[src/rtl/cnn_buf_pkg.sv]
// Shared types and sizes for the CNN scratch-buffer sequencer.
// Optional almost-full output is enabled with BUF_CTRL_ALMOST_FULL_EN (see buffer_ctrl).
package cnn_buf_pkg;

  localparam int BUF_DEPTH = 16;
  localparam int BUF_AW    = 4;
  localparam int BUF_DW    = 8;

  typedef logic signed [BUF_DW-1:0] buf_word_t;
  typedef logic        [BUF_AW-1:0] buf_addr_t;

  // RUN is normal streaming; FLUSH marks the cycle right after a clear.
  typedef enum logic {
    RUN   = 1'b0,
    FLUSH = 1'b1
  } buf_ctrl_st_e;

endpackage

[src/rtl/buf_ctrl_outstage.sv]
// Two-slot output stage for buffer_ctrl. Slot0 is the head shown on m_data,
// slot1 is a skid slot that absorbs the word already in flight from the
// buffer when the consumer stalls. Also tracks the one-cycle read in flight
// and reports how many slots are free after this cycle's pop.
module buf_ctrl_outstage
  import cnn_buf_pkg::*;
#(
  parameter int DW = BUF_DW
) (
  input  logic                 clk,
  input  logic                 rst_n,
  input  logic                 flush,
  input  logic                 issue,
  input  logic signed [DW-1:0] buf_data,
  input  logic                 m_ready,
  output logic                 m_valid,
  output logic signed [DW-1:0] m_data,
  output logic [1:0]           free_slots,
  output logic                 rd_inflight
);

  logic                 slot0Valid_q, slot0Valid_d;
  logic                 slot1Valid_q, slot1Valid_d;
  logic signed [DW-1:0] slot0Data_q,  slot0Data_d;
  logic signed [DW-1:0] slot1Data_q,  slot1Data_d;
  logic                 inflight_q,   inflight_d;
  logic                 pop;
  logic [1:0]           freeSlots;

  // Pop first, then drop the arriving read word into the first empty slot;
  // free slots are counted between those two steps so the issue logic sees
  // room made by a pop but not yet taken by the capture.
  always_comb begin
    pop          = slot0Valid_q & m_ready;
    slot0Valid_d = slot0Valid_q;
    slot0Data_d  = slot0Data_q;
    slot1Valid_d = slot1Valid_q;
    slot1Data_d  = slot1Data_q;
    inflight_d   = issue;

    if (pop) begin
      slot0Valid_d = slot1Valid_q;
      slot0Data_d  = slot1Data_q;
      slot1Valid_d = 1'b0;
    end

    freeSlots = {1'b0, ~slot0Valid_d} + {1'b0, ~slot1Valid_d};

    if (inflight_q) begin
      if (!slot0Valid_d) begin
        slot0Valid_d = 1'b1;
        slot0Data_d  = buf_data;
      end else begin
        slot1Valid_d = 1'b1;
        slot1Data_d  = buf_data;
      end
    end

    if (flush) begin
      slot0Valid_d = 1'b0;
      slot1Valid_d = 1'b0;
      slot0Data_d  = '0;
      slot1Data_d  = '0;
      inflight_d   = 1'b0;
    end
  end

  // Slot and in-flight registers.
  always_ff @(posedge clk or negedge rst_n) begin
    if (!rst_n) begin
      slot0Valid_q <= 1'b0;
      slot1Valid_q <= 1'b0;
      slot0Data_q  <= '0;
      slot1Data_q  <= '0;
      inflight_q   <= 1'b0;
    end else begin
      slot0Valid_q <= slot0Valid_d;
      slot1Valid_q <= slot1Valid_d;
      slot0Data_q  <= slot0Data_d;
      slot1Data_q  <= slot1Data_d;
      inflight_q   <= inflight_d;
    end
  end

  assign m_valid     = slot0Valid_q;
  assign m_data      = slot0Data_q;
  assign free_slots  = freeSlots;
  assign rd_inflight = inflight_q;

endmodule

[src/rtl/buffer_ctrl.sv]
// Ring-FIFO sequencer for the 16 x 8-bit signed CNN scratch buffer.
// Drives the buffer's write port and read address, and hides its one-cycle
// read latency behind buf_ctrl_outstage so both sides stream 1 word/cycle.
// Define BUF_CTRL_ALMOST_FULL_EN to add parameter AF_THRESH and a registered
// almost_full output.
module buffer_ctrl
  import cnn_buf_pkg::*;
#(
  parameter int DEPTH = BUF_DEPTH,
  parameter int AW    = BUF_AW,
  parameter int DW    = BUF_DW
`ifdef BUF_CTRL_ALMOST_FULL_EN
  , parameter int AF_THRESH = 12
`endif
) (
  input  logic                 clk,
  input  logic                 reset_n,
  input  logic                 s_valid,
  input  logic signed [DW-1:0] s_data,
  output logic                 s_ready,
  output logic                 m_valid,
  output logic signed [DW-1:0] m_data,
  input  logic                 m_ready,
  output logic                 wrb,
  output logic [AW-1:0]        wrb_addr,
  output logic signed [DW-1:0] wrb_data,
  output logic [AW-1:0]        rdb_addr,
  input  logic signed [DW-1:0] buf_data_out,
  output logic [AW:0]          count,
  input  logic                 flush
`ifdef BUF_CTRL_ALMOST_FULL_EN
  , output logic               almost_full
`endif
);

  localparam logic [AW:0] DepthC = (AW+1)'(DEPTH);

  logic [1:0]    rstSync_q;
  logic          rstSyncN;
  logic [AW-1:0] wrPtr_q,   wrPtr_d;
  logic [AW-1:0] rdPtr_q,   rdPtr_d;
  logic [AW-1:0] rdbAddr_q, rdbAddr_d;
  logic [AW:0]   count_q,   count_d;
  buf_ctrl_st_e  st_q;
  logic          accept;
  logic          issue;
  logic [1:0]    freeSlots;
  logic          rdInflight;

  // Reset asserts asynchronously but releases two clocks later, in step with clk.
  always_ff @(posedge clk or negedge reset_n) begin
    if (!reset_n) begin
      rstSync_q <= 2'b00;
    end else begin
      rstSync_q <= {rstSync_q[0], 1'b1};
    end
  end

  assign rstSyncN = rstSync_q[1];

  // Handshakes: no write while full or flushing; a read is issued only when
  // there is a resident word and a slot left for it beyond the one in flight.
  always_comb begin
    s_ready = rstSyncN & (count_q < DepthC) & ~flush;
    accept  = s_valid & s_ready;
    issue   = rstSyncN & ~flush & (count_q != '0) & (freeSlots > {1'b0, rdInflight});
  end

  // Next-state for pointers, occupancy and the held read address.
  always_comb begin
    wrPtr_d   = wrPtr_q;
    rdPtr_d   = rdPtr_q;
    count_d   = count_q;
    rdbAddr_d = rdbAddr_q;

    if (accept) begin
      wrPtr_d = wrPtr_q + 1'b1;
    end
    if (issue) begin
      rdPtr_d   = rdPtr_q + 1'b1;
      rdbAddr_d = rdPtr_q;
    end

    case ({accept, issue})
      2'b10:   count_d = count_q + 1'b1;
      2'b01:   count_d = count_q - 1'b1;
      default: count_d = count_q;
    endcase

    if (flush) begin
      wrPtr_d = '0;
      rdPtr_d = '0;
      count_d = '0;
    end
  end

  // Pointer, occupancy and read-address registers.
  always_ff @(posedge clk or negedge rstSyncN) begin
    if (!rstSyncN) begin
      wrPtr_q   <= '0;
      rdPtr_q   <= '0;
      count_q   <= '0;
      rdbAddr_q <= '0;
    end else begin
      wrPtr_q   <= wrPtr_d;
      rdPtr_q   <= rdPtr_d;
      count_q   <= count_d;
      rdbAddr_q <= rdbAddr_d;
    end
  end

  // Control state: a flush parks us in FLUSH for exactly one cycle.
  always_ff @(posedge clk or negedge rstSyncN) begin
    if (!rstSyncN) begin
      st_q <= RUN;
    end else begin
      case (st_q)
        RUN:     st_q <= flush ? FLUSH : RUN;
        FLUSH:   st_q <= RUN;
        default: st_q <= RUN;
      endcase
    end
  end

`ifdef BUF_CTRL_ALMOST_FULL_EN
  localparam logic [AW:0] AfThreshC = (AW+1)'(AF_THRESH);
  logic almostFull_q;

  // Registered from next-state occupancy so it lines up with count.
  always_ff @(posedge clk or negedge rstSyncN) begin
    if (!rstSyncN) begin
      almostFull_q <= 1'b0;
    end else begin
      almostFull_q <= (count_d >= AfThreshC);
    end
  end

  assign almost_full = almostFull_q;
`endif

  buf_ctrl_outstage #(
    .DW (DW)
  ) u_outstage (
    .clk         (clk),
    .rst_n       (rstSyncN),
    .flush       (flush),
    .issue       (issue),
    .buf_data    (buf_data_out),
    .m_ready     (m_ready),
    .m_valid     (m_valid),
    .m_data      (m_data),
    .free_slots  (freeSlots),
    .rd_inflight (rdInflight)
  );

  assign wrb      = accept;
  assign wrb_addr = wrPtr_q;
  assign wrb_data = accept ? s_data : '0;
  assign rdb_addr = rdbAddr_d;
  assign count    = count_q;

endmodule
[config.mk]
export PLATFORM = asap7
export DESIGN_NAME = buffer_ctrl
export DESIGN_NICKNAME = d
export VERILOG_FILES = /design/src/rtl/cnn_buf_pkg.sv /design/src/rtl/buf_ctrl_outstage.sv /design/src/rtl/buffer_ctrl.sv
export SDC_FILE = /design/constraint.sdc
export NUM_CORES = 1
export LEC_CHECK = 0
export ABC_AREA = 1
export BUFFER_PORTS_ARGS = -buffer_cell BUFx4_ASAP7_75t_R
export CORE_UTILIZATION = 50
export CORNER = WC
export CTS_CLUSTER_DIAMETER = 25
export DETAILED_ROUTE_END_ITERATION = 6
export HOLD_SLACK_MARGIN = 2.0
export PLACE_DENSITY = 0.78
export SLEW_MARGIN = 20
export SYNTH_ARGS = -nofsm -noshare
export SYNTH_HDL_FRONTEND = slang
export SYNTH_SLANG_ARGS = --single-unit
[constraint.sdc]
# times in ps, capacitances in fF
create_clock -name clk -period 565 [get_ports clk]
set_input_delay 169.5 -clock clk [delete_from_list [all_inputs] [get_ports clk]]
set_output_delay 169.5 -clock clk [all_outputs]
set_load 10 [all_outputs]
[asap7_excerpts/config.mk]
# Some lines of asap7/config.mk
# The design's config.mk overrides what is set with ?=.
export DONT_USE_CELLS          = *x1p*_ASAP7* *xp*_ASAP7*
export DONT_USE_CELLS          += SDF* ICG*
export IO_PLACER_H             ?= M4
export IO_PLACER_V             ?= M5
export PLACE_DENSITY ?= 0.60
export MIN_ROUTING_LAYER       ?= M2
export MIN_CLK_ROUTING_LAYER   ?= M4
export MAX_ROUTING_LAYER       ?= M7
[asap7_excerpts/tech.lef]
# Some lines of asap7/lef/asap7_tech_1x_201209.lef
LAYER M2
  TYPE ROUTING ;
  DIRECTION HORIZONTAL ;
  WIDTH 0.018 ;
  PITCH 0.045 0.036 ;
END M2
LAYER M3
  TYPE ROUTING ;
  DIRECTION VERTICAL ;
  PITCH 0.036 ;
  WIDTH 0.018 ;
END M3
LAYER M4
  TYPE ROUTING ;
  DIRECTION HORIZONTAL ;
  PITCH 0.048 ;
  WIDTH 0.024 ;
END M4
LAYER M5
  TYPE ROUTING ;
  DIRECTION VERTICAL ;
  PITCH 0.048 ;
  WIDTH 0.024 ;
END M5
LAYER M6
  TYPE ROUTING ;
  DIRECTION HORIZONTAL ;
  PITCH 0.064 ;
  WIDTH 0.032 ;
END M6
LAYER M7
  TYPE ROUTING ;
  DIRECTION VERTICAL ;
  PITCH 0.064 ;
  WIDTH 0.032 ;
  TYPE ROUTING ;
  DIRECTION VERTICAL ;
END M7
# Some lines of asap7/lef/asap7sc7p5t_28_R_1x_220121a.lef
SITE asap7sc7p5t
  CLASS CORE ;
  SIZE 0.054 BY 0.270 ;
END asap7sc7p5t
[asap7_excerpts/setRC.tcl]
# Some lines of asap7/setRC.tcl
# Resistance in kohm and capacitance in fF, per um of wire. Final timing uses extracted values instead.
set_layer_rc -layer M2 -resistance 4.62311E-02 -capacitance 1.84542E-01
set_layer_rc -layer M3 -resistance 3.63251E-02 -capacitance 1.53955E-01
set_layer_rc -layer M4 -resistance 2.03083E-02 -capacitance 1.89434E-01
set_layer_rc -layer M5 -resistance 1.93005E-02 -capacitance 1.71593E-01
set_layer_rc -layer M6 -resistance 1.18619E-02 -capacitance 1.76146E-01
set_layer_rc -layer M7 -resistance 1.25311E-02 -capacitance 1.47030E-01
set_wire_rc -signal -resistance 3.23151E-02 -capacitance 1.73323E-01
set_wire_rc -clock -resistance 5.13971E-02 -capacitance 1.44549E-01
[asap7_excerpts/cells.lib]
/* An excerpt, not the whole library; the values are those that the flow read. Cells: for some kinds
   of gate, the type with the most total area after synthesis (run 1). Some cells of the worst setup
   path after synthesis (run 1) are included. Some of that path's arcs have their delay table, with
   only the index points near the path's slews and loads. Of an arc's conditions, only those that
   set its delay on the path are kept. Units and nominal conditions, the same in each file, are
   given once. Everything else is left out. */
/* asap7/lib/NLDM/asap7sc7p5t_INVBUF_RVT_SS_nldm_220122.lib.gz */
library (asap7sc7p5t_INVBUF_RVT_SS_nldm_211120) {
  delay_model : table_lookup;
  capacitive_load_unit (1,ff);
  leakage_power_unit : "1pW";
  time_unit : "1ps";
  voltage_unit : "1V";
  nom_temperature : 100;
  nom_voltage : 0.63;
  operating_conditions (PVT_0P63V_100C) {
    process : 1;
    temperature : 100;
    voltage : 0.63;
  }
  lu_table_template (delay_template_7x7_x1) {
    variable_1 : input_net_transition;
    variable_2 : total_output_net_capacitance;
  }
  cell (INVx1_ASAP7_75t_R) {
    area : 0.04374;
    leakage_power () {
      value : 707.158;
    }
    pin (Y) {
      direction : output;
      function : "!A";
      max_capacitance : 46.08;
      timing () {
        related_pin : "A";
        timing_sense : negative_unate;
        timing_type : combinational;
        cell_fall (delay_template_7x7_x1) {
          index_1 ("40, 80, 160");
          index_2 ("0.72, 1.44, 2.88");
          values ( \
            "17.9629, 23.5335, 31.9242", \
            "24.2246, 32.2549, 44.0278", \
            "32.7812, 43.8698, 60.0924" \
          );
        }
      }
    }
    pin (A) {
      direction : input;
      capacitance : 0.578766;
    }
  }
}
/* asap7/lib/NLDM/asap7sc7p5t_OA_RVT_SS_nldm_211120.lib.gz */
library (asap7sc7p5t_OA_RVT_SS_nldm_211120) {
  lu_table_template (delay_template_7x7_x1) {
    variable_1 : input_net_transition;
    variable_2 : total_output_net_capacitance;
  }
  cell (OA21x2_ASAP7_75t_R) {
    area : 0.10206;
    leakage_power () {
      value : 2495.68;
    }
    pin (Y) {
      direction : output;
      function : "(A1 * B) + (A2 * B)";
      max_capacitance : 92.16;
    }
    pin (A1) {
      direction : input;
      capacitance : 0.513005;
    }
    pin (A2) {
      direction : input;
      capacitance : 0.542924;
    }
    pin (B) {
      direction : input;
      capacitance : 0.531608;
    }
  }
  cell (OAI21x1_ASAP7_75t_R) {
    area : 0.11664;
    pin (Y) {
      direction : output;
      function : "(!A1 * !A2) + (!B)";
      max_capacitance : 46.08;
      timing () {
        related_pin : "A2";
        timing_sense : negative_unate;
        timing_type : combinational;
        cell_rise (delay_template_7x7_x1) {
          index_1 ("10, 20, 40, 80");
          index_2 ("0.72, 1.44, 2.88");
          values ( \
            "16.3733, 20.9956, 30.1969", \
            "18.913, 23.5581, 32.7193", \
            "23.016, 28.2691, 37.8724", \
            "28.5238, 35.1494, 46.5346" \
          );
        }
      }
    }
    pin (A1) {
      direction : input;
      capacitance : 1.02824;
    }
    pin (A2) {
      direction : input;
      capacitance : 0.874367;
    }
    pin (B) {
      direction : input;
      capacitance : 1.16756;
    }
  }
}
/* asap7/lib/NLDM/asap7sc7p5t_SEQ_RVT_SS_nldm_220123.lib */
library (asap7sc7p5t_SEQ_RVT_SS_nldm_220123) {
  cell (DFFASRHQNx1_ASAP7_75t_R) {
    area : 0.37908;
    leakage_power () {
      value : 4004.39;
    }
    pin (QN) {
      direction : output;
      function : "IQN";
      max_capacitance : 46.08;
    }
    pin (CLK) {
      direction : input;
      capacitance : 0.433982;
    }
    pin (D) {
      direction : input;
      capacitance : 0.527811;
    }
    pin (RESETN) {
      direction : input;
      capacitance : 0.704025;
    }
    pin (SETN) {
      direction : input;
      capacitance : 1.02641;
    }
    ff (IQN,IQNN) {
      clear : "!SETN";
      clocked_on : "CLK";
      next_state : "!D";
      preset : "!RESETN";
    }
  }
}
/* asap7/lib/NLDM/asap7sc7p5t_SIMPLE_RVT_SS_nldm_211120.lib.gz */
library (asap7sc7p5t_SIMPLE_RVT_SS_nldm_211120) {
  lu_table_template (delay_template_7x7_x1) {
    variable_1 : input_net_transition;
    variable_2 : total_output_net_capacitance;
  }
  cell (FAx1_ASAP7_75t_R) {
    area : 0.20412;
    pin (CON) {
      direction : output;
      function : "(!A * !B) + (!A * !CI) + (!B * !CI)";
      max_capacitance : 46.08;
      timing () {
        related_pin : "CI";
        timing_sense : negative_unate;
        timing_type : combinational;
        when : "(!A * B)";
        cell_rise (delay_template_7x7_x1) {
          index_1 ("20, 40, 80");
          index_2 ("1.44, 2.88");
          values ( \
            "41.5366, 60.1928", \
            "47.5405, 66.3862", \
            "60.1423, 78.7871" \
          );
        }
      }
    }
    pin (SN) {
      direction : output;
      function : "(A * B * !CI) + (A * !B * CI) + (!A * B * CI) + (!A * !B * !CI)";
      max_capacitance : 46.08;
    }
    pin (A) {
      direction : input;
      capacitance : 1.68142;
    }
    pin (B) {
      direction : input;
      capacitance : 1.83977;
    }
    pin (CI) {
      direction : input;
      capacitance : 1.3961;
    }
  }
  cell (NAND2x1_ASAP7_75t_R) {
    area : 0.08748;
    leakage_power () {
      value : 1019.9;
    }
    pin (Y) {
      direction : output;
      function : "(!A) + (!B)";
      max_capacitance : 46.08;
    }
    pin (A) {
      direction : input;
      capacitance : 0.924899;
    }
    pin (B) {
      direction : input;
      capacitance : 0.924444;
    }
  }
  cell (NAND3x2_ASAP7_75t_R) {
    area : 0.2916;
    pin (Y) {
      direction : output;
      function : "(!A) + (!B) + (!C)";
      max_capacitance : 92.16;
      timing () {
        related_pin : "B";
        timing_sense : negative_unate;
        timing_type : combinational;
        cell_rise (delay_template_7x7_x1) {
          index_1 ("20, 40, 80");
          index_2 ("2.88, 5.76, 11.52");
          values ( \
            "28.1018, 37.749, 56.4426", \
            "35.4245, 44.7999, 63.8473", \
            "47.8488, 59.6118, 78.7595" \
          );
        }
      }
    }
    pin (A) {
      direction : input;
      capacitance : 2.46724;
    }
    pin (B) {
      direction : input;
      capacitance : 2.40927;
    }
    pin (C) {
      direction : input;
      capacitance : 2.20627;
    }
  }
}
Cells and area after synthesis (run 1), for the excerpt's cell types
{ "synth_cells_by_type": {"columns": ["cell", "count", "total_area_um2"], "rows": [
  ["DFFASRHQNx1", 38, 14.405],
  ["NAND2x1", 27, 2.362],
  ["INVx1", 39, 1.706],
  ["OA21x2", 13, 1.327],
  ["OAI21x1", 10, 1.166],
  ["FAx1", 2, 0.408],
  ["NAND3x2", 1, 0.292],
  ["types not in the excerpt (26)", 99, 10.104],
  ["total", 229, 31.770]
]} }

Worst setup path after synthesis (run 1), arc by arc
No wires, ideal clock.
{ "synth_launch": {"path_kind": "input-to-reg", "input_arrival_ps": 169.5} }
{ "synth_arcs": {"columns": ["cell", "arc", "edge_in_out", "in_slew_ps", "load_cap_fF", "cell_delay_ps", "out_arrival_ps"], "rows": [
  ["BUFx3", "A to Y", "fall to fall", 0.0, 7.13, 34.6, 204.1],
  ["NOR2x2", "A to Y", "fall to rise", 30.8, 2.20, 23.0, 227.1],
  ["AND3x1", "A to Y", "rise to rise", 34.3, 2.28, 52.4, 279.5],
  ["INVx1", "A to Y", "rise to fall", 41.3, 2.32, 29.0, 308.5],
  ["NAND3x2", "B to Y", "fall to rise", 32.0, 7.96, 49.2, 357.7],
  ["FAx1", "CI to CON", "rise to fall", 77.7, 2.76, 63.1, 420.8],
  ["FAx1", "CI to CON", "fall to rise", 79.3, 1.65, 62.6, 483.4],
  ["INVx1", "A to Y", "rise to fall", 98.6, 1.06, 30.4, 513.8],
  ["AOI21x1", "B to Y", "fall to rise", 33.0, 0.91, 24.2, 538.0],
  ["NOR2x1", "A to Y", "rise to fall", 29.2, 0.87, 21.2, 559.2],
  ["OAI21x1", "A2 to Y", "fall to rise", 20.6, 0.53, 17.8, 577.0]
]} }
{ "synth_capture": {"arrival_time_ps": 577.0, "required_time_ps": 527.1, "setup_slack_ps": -49.8} }

==> results_dict.tcl, run 1 <==
set metrics [dict create \
    dr.pass1.iters 2 \
    synth_comb_area_leader "simple AND/OR/NAND/NOR gates" \
    clkLatencyLatePin_ps 80 \
    start_kind "register" \
    die_height_um 9.97 \
    synth_compound_area_share_pct 20.1 \
    dp.cells 382 \
    synth-simple-area-share_pct 22.3 \
    synth_fa_ha_area_share_pct 1.28 \
    max_clock_freq_ghz 1.62 \
    yosysSeqAreaShare_pct 45.3 \
    use_m2_pct 15.2 \
    netSwitchingFraction_pct 46.5 \
    reg2reg_from "u_outstage.m_valid" \
    worst_slack_ps -50.8 \
    fin_crit_ps 616 \
    cts_tree "done" \
    async_reset_ff_share_pct 100 \
    hold_buffers 0 \
    leakage_nw 542 \
    drtAntennaViolNets 0 \
    vdd_ir_drop_max_mv 1.66 \
    ys.flop_type "DFFASRHQNx1" \
    overflow 0 \
    syn2layout_area_growth_pct 36.3 \
    initial_utilization_pct 51.1 \
    pwr-share-clk_pct 16.4 \
    grt_pass1_wl_um 944 \
    rsz0062_at_grt "true" \
    dpl.hpwl_um 428 \
    clk_pin_slew_ps 58 \
    ys_warn_count 1 \
    synthTopCellsByCount "39 x INVx1, 38 x DFFASRHQNx1, 27 x NAND2x1" \
    powerDensity_nw_per_um2 5530 \
    synth_xor_area_share_pct 0.505 \
    avgSynthCellArea_um2 0.139 \
    cp.arrival_ps 446 \
    viasPerCell 5.75 \
    cts-root-buf "BUFx2" \
    ios 53 \
    drt_iter0_drc 33 \
    max_cap_viol_count 0 \
    grt_start_max_net_pins 37 \
    worst_pin_slew_ps 185 \
    fin_area_um2 43.3 \
    dpl_cell_area_um2 41.0 \
    vias 2324 \
    cp_data_required_time_ps 396 \
    hold_violations 0 \
    wl_per_cell_um 1.40 \
    hold_class "reg -> reg" \
    grt_pass1_vias 2176 \
    cts_buffers 5 \
    worstSetupPathType "reg -> out" \
    core_area_um2 62.2 \
    gp_congestion 0.511 \
    track_usage_pct 7.28 \
    relSlewSlack_pct 42.1 \
    synthTopCellsByArea "DFFASRHQNx1 45%, NAND2x1 7.4%, INVx1 5.4%, OA21x2 4.2%, OAI21x1 3.7%" \
    yosys.cell_count.top_type "INVx1" \
    drt-total-wl_um 564 \
    fin_nets 368 \
    intPower_mw 0.128 \
    finalMaxSlewViolations 0 \
    status "complete, but fails checks" \
    clockBufferDepth 2 \
    yosysUniqueCellTypes 33 \
    rows 29 \
    cts_sinks 38 \
    setup.worst_path.start "u_outstage.m_valid" \
    yosysTopAreaCell "DFFASRHQNx1" \
    mappedNetlistArea_um2 31.8 \
    drcViolationCount 0 \
    synth_seq_cells 38 \
    setup_viol 4 \
    synth_top_area_share_pct 45.3 \
    diodes 0 \
    p_sw_mw 0.111 \
    h-tree-depth 2 \
    whs_ps 66.8 \
    die_w_um 9.97 \
    drive_gt1_share_pct 43.9 \
    dieArea_um2 99.4 \
    grt_busiest_layer "M2" \
    finClkSkew_ps 8.21 \
    violations "negative setup slack" \
    end_kind "primary output" \
    instances_no_fill 404 \
    use_m4_pct 2.55 \
    comb_power_share_pct 58.4 \
    use_m3_pct 14.6 \
    min-delay-start "rstSync_q[0]" \
    p_seq_share_pct 25.2 \
    crit_fanout 4 \
    synthCells 229 \
    fin_crit_sh_pct 109 \
    fin_tns_setup_ps -158 \
    io_buffers 52 \
]
-- worst max-delay path, stage by stage (launching register included) --
cell and delay, ps:
DFFASRHQNx1 120, AOI21x1 39, NAND2x2 26, OAI21x1 28, BUFx3 37, OR3x1 51, OAI21x1 21, BUFx6f 42
-- final cells by class --
cell class                 instances  area, µm²
sequential                        38       14.4
tie                               39       1.71
inverter                          43       1.98
tap                               58       1.69
clock buffer                       7      0.744
multi-input combinational        130       14.2
timing repair buffer              88       8.53
fill                             342       18.8
clock inverter                     1     0.0875
-- state kept, by name (all words and copies together), names as in the netlist --
name / flops
rdPtr_q: 4
u_outstage.slot1Valid_q: 1
rdbAddr_q: 4
u_outstage.m_data: 8
u_outstage.slot1Data_q: 8
u_outstage.m_valid: 1
count: 5
u_outstage.rd_inflight: 1
rstSync_q: 2
wrb_addr: 4
-- cells by family (layout without fill, tap and decap cells) --
| logic type | count (synthesis) | after routing |
|---|---|---|
| simple gates | 72 | 72 |
| buf+inv | 60 | 139 |
| compound gates | 55 | 55 |
| flops | 38 | 38 |
| fa+ha+maj | 2 | 2 |
| other cells | 1 | 39 |
| xor+xnor | 1 | 1 |
-- per-stage QoR --
stage          worst slack, ps  utilization [%]  power, mW
2_1_floorplan            -18.0                -      0.172
3_3_place_gp             -53.8             65.9      0.196
3_5_place_dp             -56.4             65.9      0.197
4_1_cts                  -53.9             68.6      0.239
5_1_grt                  -72.2             69.7      0.247
6_report                 -50.8             69.7      0.239
-- power by group through the flow --
stage	clock, mW	combinational (mW)	sequential, mW
floorplan	0	0.110	0.0621
global placement	0	0.134	0.0616
detailed placement	0	0.135	0.0619
CTS	0.0397	0.139	0.0605
global route	0.0411	0.145	0.0610
finish	0.0393	0.140	0.0604
-- layout by cell type (no fill, tap or decap), drive strengths merged --
master,synthesis,layout
BUF,17,95
INV,43,44
TIEHI,1,39
DFFASRHQN,38,38
NAND2,29,29
OA21,13,13
AND2,13,13
NOR2,12,12
OAI21,10,10
AND3,9,9
OA211,8,8
AO22,8,8
AO21,7,7
AOI21,5,5
OR3,4,4
OR2,2,2
OAI22,2,2
FA,2,2
NAND3,2,2
AOI211,1,1
NOR3,1,1
AO31,1,1
XOR2,1,1
-- timing repair --
| action | CTS | global route |
|---|---|---|
| setup endpoints to repair | 12 | 11 |
| pin swaps | 4 | 2 |
| gates resized for setup | 19 | 1 |
| setup buffers | 8 | 5 |
-- worst paths after layout --
path / end / slack (ps) / cells past startpoint
worst max-delay path: rdb_addr[0] / -51 / 7
worst min-delay path: rstSync_q[1] / 67 / 1
worst max register to register: count[3] / 29 / 11
worst min register to register: rstSync_q[1] / 67 / 1
max in group asynchronous: u_outstage.slot1Data_q[2] / 306 / 4
min in group asynchronous: rstSync_q[0] / 74 / 1
-- layer usage --
metal,vias up,wire [µm]
M1,904,-
M2,1262,195
M3,117,280
M4,41,50
M5,0,37
M6,0,0
M7,-,0
No activity file was read; power rests on OpenSTA's default activity.
==> run 2: changes to the inputs <==
CORE_UTILIZATION = 51   (was 50)
SYNTH_HIERARCHICAL = 1   (was default)
SYNTH_MINIMUM_KEEP_SIZE = 0   (was default)
==> run 2 against run 1 <==
- the flow still finishes with violations (negative setup slack)
- via count increased by 15%
- flip-flop and latch count unchanged
- final cell count is 9.2% higher
- hold slack improved by 4.3 ps
- critical path depth increased by 4
- non-clock buffer count fell by 2
- synthesized area rose by 10%
- setup slack worse by 50 ps
- highest routed layer unchanged
==> results_dict.tcl, run 2 <==
set metrics [dict create \
    status "complete, but fails checks" \
    violations "negative setup slack" \
    yosysSeqAreaShare_pct 41.1 \
    comb_power_share_pct 56.7 \
    layout.cells.most_common_list "39 x OAI21x1, 39 x TIEHIx1, 39 x BUFx4, 38 x DFFASRHQNx1, 36 x INVx1" \
    die_w_um 10.3 \
    clkLatencyLatePin_ps 79 \
    die_height_um 10.3 \
    synthCells 257 \
    finClkSkew_ps 8.20 \
    synthTopCellsByCount "39 x OAI21x1, 38 x DFFASRHQNx1, 38 x INVx1" \
    h-tree-depth 2 \
    hold_buffers 0 \
    route.m4.wl_um 64 \
    worstSetupPathType "reg -> out" \
    avgSynthCellArea_um2 0.136 \
    viasPerCell 6.05 \
    netSwitchingFraction_pct 48.4 \
    dpl.hpwl_um 511 \
    dr.pass1.iters 3 \
    final_core_util_pct 71.7 \
    ios 53 \
    r2r_slack_ps -35 \
    crit_path_frequent_cell "NOR2x1" \
    worst_slack_ps -101 \
    diodes 0 \
    cp_slowest_cell "DFFASRHQNx1" \
    drive_gt1_share_pct 37.3 \
    clockBufferDepth 2 \
    worstPathCellList "INVx1 > AO21x1 > INVx2 > NOR2x1 > INVx1 > NOR2x1 > OAI21x1 > NOR2x2 > NOR2x1 > AO21x2 > BUFx6f" \
    drtAntennaViolNets 0 \
    ys.flop_type "DFFASRHQNx1" \
    yosysTopAreaCell "DFFASRHQNx1" \
    max_cap_viol_count 0 \
    intPower_mw 0.104 \
    rows 30 \
    vias 2666 \
    dieArea_um2 106 \
    grt_start_max_net_pins 37 \
    synthTopCellsByArea "DFFASRHQNx1 41%, OAI21x1 13%, NOR2x1 8.0%, NAND2x1 5.5%, INVx1 4.7%" \
    ys_warn_count 33 \
    mappedNetlistArea_um2 35.0 \
    slowest_delay_ps 107 \
    io_buffers 52 \
    drcViolationCount 0 \
    fin_crit_sh_pct 118 \
    cp_data_required_time_ps 396 \
    end_kind "primary output" \
    wl_m2_um 238 \
    overflow 0 \
    max_clock_freq_ghz 1.50 \
    worst_pin_slew_ps 189 \
    hold_violations 0 \
    p_sw_mw 0.0978 \
    fin_nets 403 \
    yosys.cell_count.top_type "OAI21x1" \
    wl_m3_um 340 \
    cts-root-buf "BUFx2" \
    synth_seq_cells 38 \
    finalMaxSlewViolations 0 \
    async_reset_ff_share_pct 100 \
    p_seq_share_pct 28.9 \
    vdd_ir_drop_max_mv 1.23 \
    cp.arrival_ps 497 \
    p_total_mw 0.202 \
    gp_congestion 0.534 \
    track_usage_pct 8.20 \
    clk_pin_slew_ps 55 \
    leakage_nw 593 \
    core_area_um2 66.5 \
    crit_fanout 8 \
    cts_buffers 5 \
    syn2layout_area_growth_pct 36.1 \
    powerDensity_nw_per_um2 4240 \
    pwr-share-clk_pct 14.5 \
    yosysUniqueCellTypes 32 \
    setup_viol 6 \
    relSlewSlack_pct 41.1 \
    start_kind "register" \
    grt_pass1_vias 2520 \
    hold_class "reg -> reg" \
    synth_top_area_share_pct 41.1 \
    cts_sinks 38 \
    rsz0062_at_grt "true" \
    grt_pass1_wl_um 1150 \
    initial_utilization_pct 52.7 \
    drt-total-wl_um 683 \
    fin_crit_ps 666 \
    wl_per_cell_um 1.55 \
    drt_iter0_drc 41 \
    cts_tree "done" \
]
run 2: changes by cell type in the layout (fill, tap and decap cells not counted), sizes merged, moves of 4 or more:
cell   change
OAI21     +29
NOR2      +23
OA21       -9
OA211      -8
AO22       -7
AND3       +6
AOI21      +5
NAND2      -5
AO21       +4
run 2: what timing repair did:
action	4_1_cts	5_1_grt
setup endpoints to repair	14	16
gates cloned	0	1
setup buffers	3	4
resized for setup	23	5
hold endpoints to repair	0	0
pin swaps	6	4
run 2: cell type report:
cell class	count	area, µm²
clock inverter	1	0.0875
fill	391	18.8
tap	60	1.75
multi-input combinational	166	18.1
sequential	38	14.4
clock buffer	6	0.437
inverter	45	2.43
tie	39	1.71
timing repair buffer	86	8.72
run 2: cells by family (layout without fill, tap and decap cells):
kind of cell	count (synthesis)	count (layout)	share of synthesized area, %
flops	38	38	41.1
compound gates	67	67	21.6
xor+xnor	3	3	1.46
simple gates	94	95	25.5
fa+ha+maj	1	1	0.583
buf+inv	52	138	9.45
other cells	2	39	0.250
run 2: routing by layer:
| metal | vias to the layer above | part of all wire (%) | global-route usage (%) |
|---|---|---|---|
| M6 | 0 | 0 | 0 |
| M5 | 0 | 5.7 | 3.74 |
| M3 | 177 | 50 | 15.8 |
| M4 | 42 | 9.4 | 2.28 |
| M7 | - | 0 | 0 |
| M2 | 1437 | 35 | 18.5 |
| M1 | 1010 | - | - |
run 2: worst paths after layout:
kind / start / endpoint / cells past startpoint
worst max-delay path: u_outstage/slot1Valid_q / rdb_addr[2] / 11
worst min-delay path: rstSync_q[0] / rstSync_q[1] / 1
worst max register to register: u_outstage/slot1Valid_q / count[3] / 16
worst min register to register: rstSync_q[0] / rstSync_q[1] / 1
max in group asynchronous: rstSync_q[1] / u_outstage/m_data[5] / 3
min in group asynchronous: reset_n / rstSync_q[1] / 1
run 2: power groups by stage:
stage	clock, mW	combinational (mW)	sequential, mW
floorplan	0	0.0886	0.0600
global placement	0	0.110	0.0595
detailed placement	0	0.111	0.0597
CTS	0.0297	0.114	0.0583
global route	0.0315	0.119	0.0588
finish	0.0293	0.114	0.0583
run 2: stage by stage:
| step | hold WS, ps | std cells | TNS [ps] | instance area, µm² | worst slack, ps |
|---|---|---|---|---|---|
| floorplan | 67.2 | 294 | -482 | 37.7 | -85.0 |
| global placement | 70.1 | 426 | -1139 | 45.7 | -118 |
| detailed placement | 67.8 | 426 | -1253 | 45.7 | -126 |
| CTS | 67.7 | 436 | -438 | 46.9 | -103 |
| global route | 67.7 | 441 | -641 | 47.7 | -127 |
| finish | 71.1 | 441 | -440 | 47.7 | -101 |
run 2: worst max-delay path: cells and delay by family, from the launching register on:
family                 cells  cell delay (ps)
AO/OA/AOI/OAI              3              107
buffers and inverters      4              100
AND/OR/NAND/NOR            4              100
flip-flops                 1              107
==> run 3: changes to the inputs <==
CORE_UTILIZATION = 25   (was 51)
PLACE_DENSITY = default   (was 0.78)
==> run 3 against run 2 <==
- the run still ends with negative setup slack unresolved
- critical path depth unchanged
- via count down 4.2%
- hold slack lost 1.3 ps
- first-iteration DRC count increased by 27%
- setup slack improved by 6.3 ps
- clock-buffer cell count unchanged
- non-clock buffer count shrank 2
- register-to-register slack improved by 28 ps
- power rose by 5.2%
- clock power grew 40%
- global-route usage down 3.3 points
- critical endpoint is now rdb_addr[1]
- largest power group unchanged
- highest routed layer unchanged
==> results_dict.tcl, run 3 (synthesized netlist as in run 2, its figures left out) <==
set metrics [dict create \
    status "complete, but fails checks" \
    violations "negative setup slack" \
    crit_fanout 8 \
    io_buffers 52 \
    hold_class "reg -> reg" \
    syn2layout_area_growth_pct 38.0 \
    fillerInstances 660 \
    hold_buffers 0 \
    core_area_um2 137 \
    fin_tns_setup_ps -368 \
    clockBufferDepth 2 \
    crit_family "compound AO/OA/AOI/OAI gates" \
    dr.pass1.iters 2 \
    max_cap_viol_count 0 \
    drt_iter0_drc 52 \
    layout.cells.most_common_list "43 x BUFx4, 39 x OAI21x1, 39 x TIEHIx1, 38 x DFFASRHQNx1, 36 x INVx1" \
    fin_crit_sh_pct 117 \
    gp_congestion 0.526 \
    fin_area_um2 48.3 \
    ios 53 \
    worstPathCellList "INVx1 > AO21x1 > INVx2 > NOR2x1 > INVx1 > NOR2x1 > OAI21x1 > NOR2x2 > NOR2x1 > AO21x2 > BUFx6f" \
    die_w_um 13.8 \
    die_height_um 13.8 \
    slowest_delay_ps 100 \
    end_kind "primary output" \
    clkLatencyLatePin_ps 83 \
    initial_utilization_pct 25.6 \
    critPathBufInv 4 \
    cts_sinks 38 \
    h-tree-depth 2 \
    cp.arrival_ps 490 \
    worst_slack_ps -95.0 \
    grt_pass1_wl_um 1190 \
    worst_pin_slew_ps 181 \
    rows 43 \
    hold_violations 0 \
    cts-root-buf "BUFx4" \
    fin_nets 400 \
    powerDensity_nw_per_um2 4400 \
    dieArea_um2 191 \
    fin_crit_ps 660 \
    track_usage_pct 4.87 \
    start_kind "register" \
    cts_buffers 5 \
    final_core_util_pct 35.4 \
    dpl.hpwl_um 554 \
    relSlewSlack_pct 43.6 \
    finClkSkew_ps 4.96 \
    vias 2555 \
    grt_pass1_vias 2466 \
    grt_start_max_net_pins 18 \
    viasPerCell 5.49 \
    layout_commonest_cell "BUFx4" \
    drcViolationCount 0 \
    leakage_nw 583 \
    setup_viol 6 \
    worstSetupPathType "reg -> out" \
    drt-total-wl_um 727 \
    cts_tree "done" \
    instances_no_fill 465 \
    overflow 0 \
    crit_path_frequent_cell "NOR2x1" \
    clk_pin_slew_ps 37 \
    diodes 0 \
    drive_gt1_share_pct 36.9 \
    wl_per_cell_um 1.56 \
    drtAntennaViolNets 0 \
    dp.cells 452 \
    cp_data_required_time_ps 396 \
    finalMaxSlewViolations 0 \
    vdd_ir_drop_max_mv 1.30 \
    cp_slowest_cell "DFFASRHQNx1" \
    max_clock_freq_ghz 1.52 \
    dpl_cell_area_um2 46.7 \
    rsz0062_at_grt "true" \
]
## run 3: layer usage
metal	vias up	wire [µm]	global-route usage, %
M7	-	0	0
M6	0	0	0
M5	0	26	1.70
M4	38	52	2.12
M3	119	357	9.36
M2	1395	290	10.7
M1	1003	-	-
## run 3: path summary, 6_finish.rpt
check                                        startpoint                   end  slack, ps  depth (start not counted)
worst max-delay path            u_outstage/slot1Valid_q           rdb_addr[1]        -95                         11
worst min register to register             rstSync_q[0]          rstSync_q[1]         70                          1
max in group asynchronous                  rstSync_q[1]  u_outstage/m_data[5]        298                          4
worst min-delay path                       rstSync_q[0]          rstSync_q[1]         70                          1
min in group asynchronous                       reset_n          rstSync_q[0]         75                          1
worst max register to register  u_outstage/slot1Valid_q              count[3]         -7                         15
## run 3: cell type report
type	count	area, µm²	share of cell area (%)
multi-input combinational	165	18.1	37.3
sequential	38	14.4	29.8
timing repair buffer	84	8.40	17.4
tap	86	2.51	5.19
inverter	45	2.43	5.04
tie	39	1.71	3.53
clock buffer	6	0.685	1.42
clock inverter	2	0.146	0.302
## run 3: what timing repair did
action / 4_1_cts / 5_1_grt
setup endpoints to repair: 15 / 15
setup buffers: 3 / 2
pin swaps: 6 / 4
gates cloned: 0 / 0
resized for setup: 14 / 9
## run 3: metrics by stage
stage / hold slack [ps] / power [mW] / setup slack (ps)
3_3_place_gp: 69.3 / 0.170 / -123
2_1_floorplan: 67.2 / 0.149 / -85.0
4_1_cts: 70.8 / 0.214 / -104
6_report: 69.8 / 0.213 / -95.0
3_5_place_dp: 71.4 / 0.172 / -126
5_1_grt: 66.6 / 0.222 / -122
## run 3: report_power, final
part           internal, mW  leakage (nW)  switching [mW]
sequential           0.0524          74.5         0.00580
combinational        0.0414           495          0.0716
clock                0.0183          13.7          0.0225
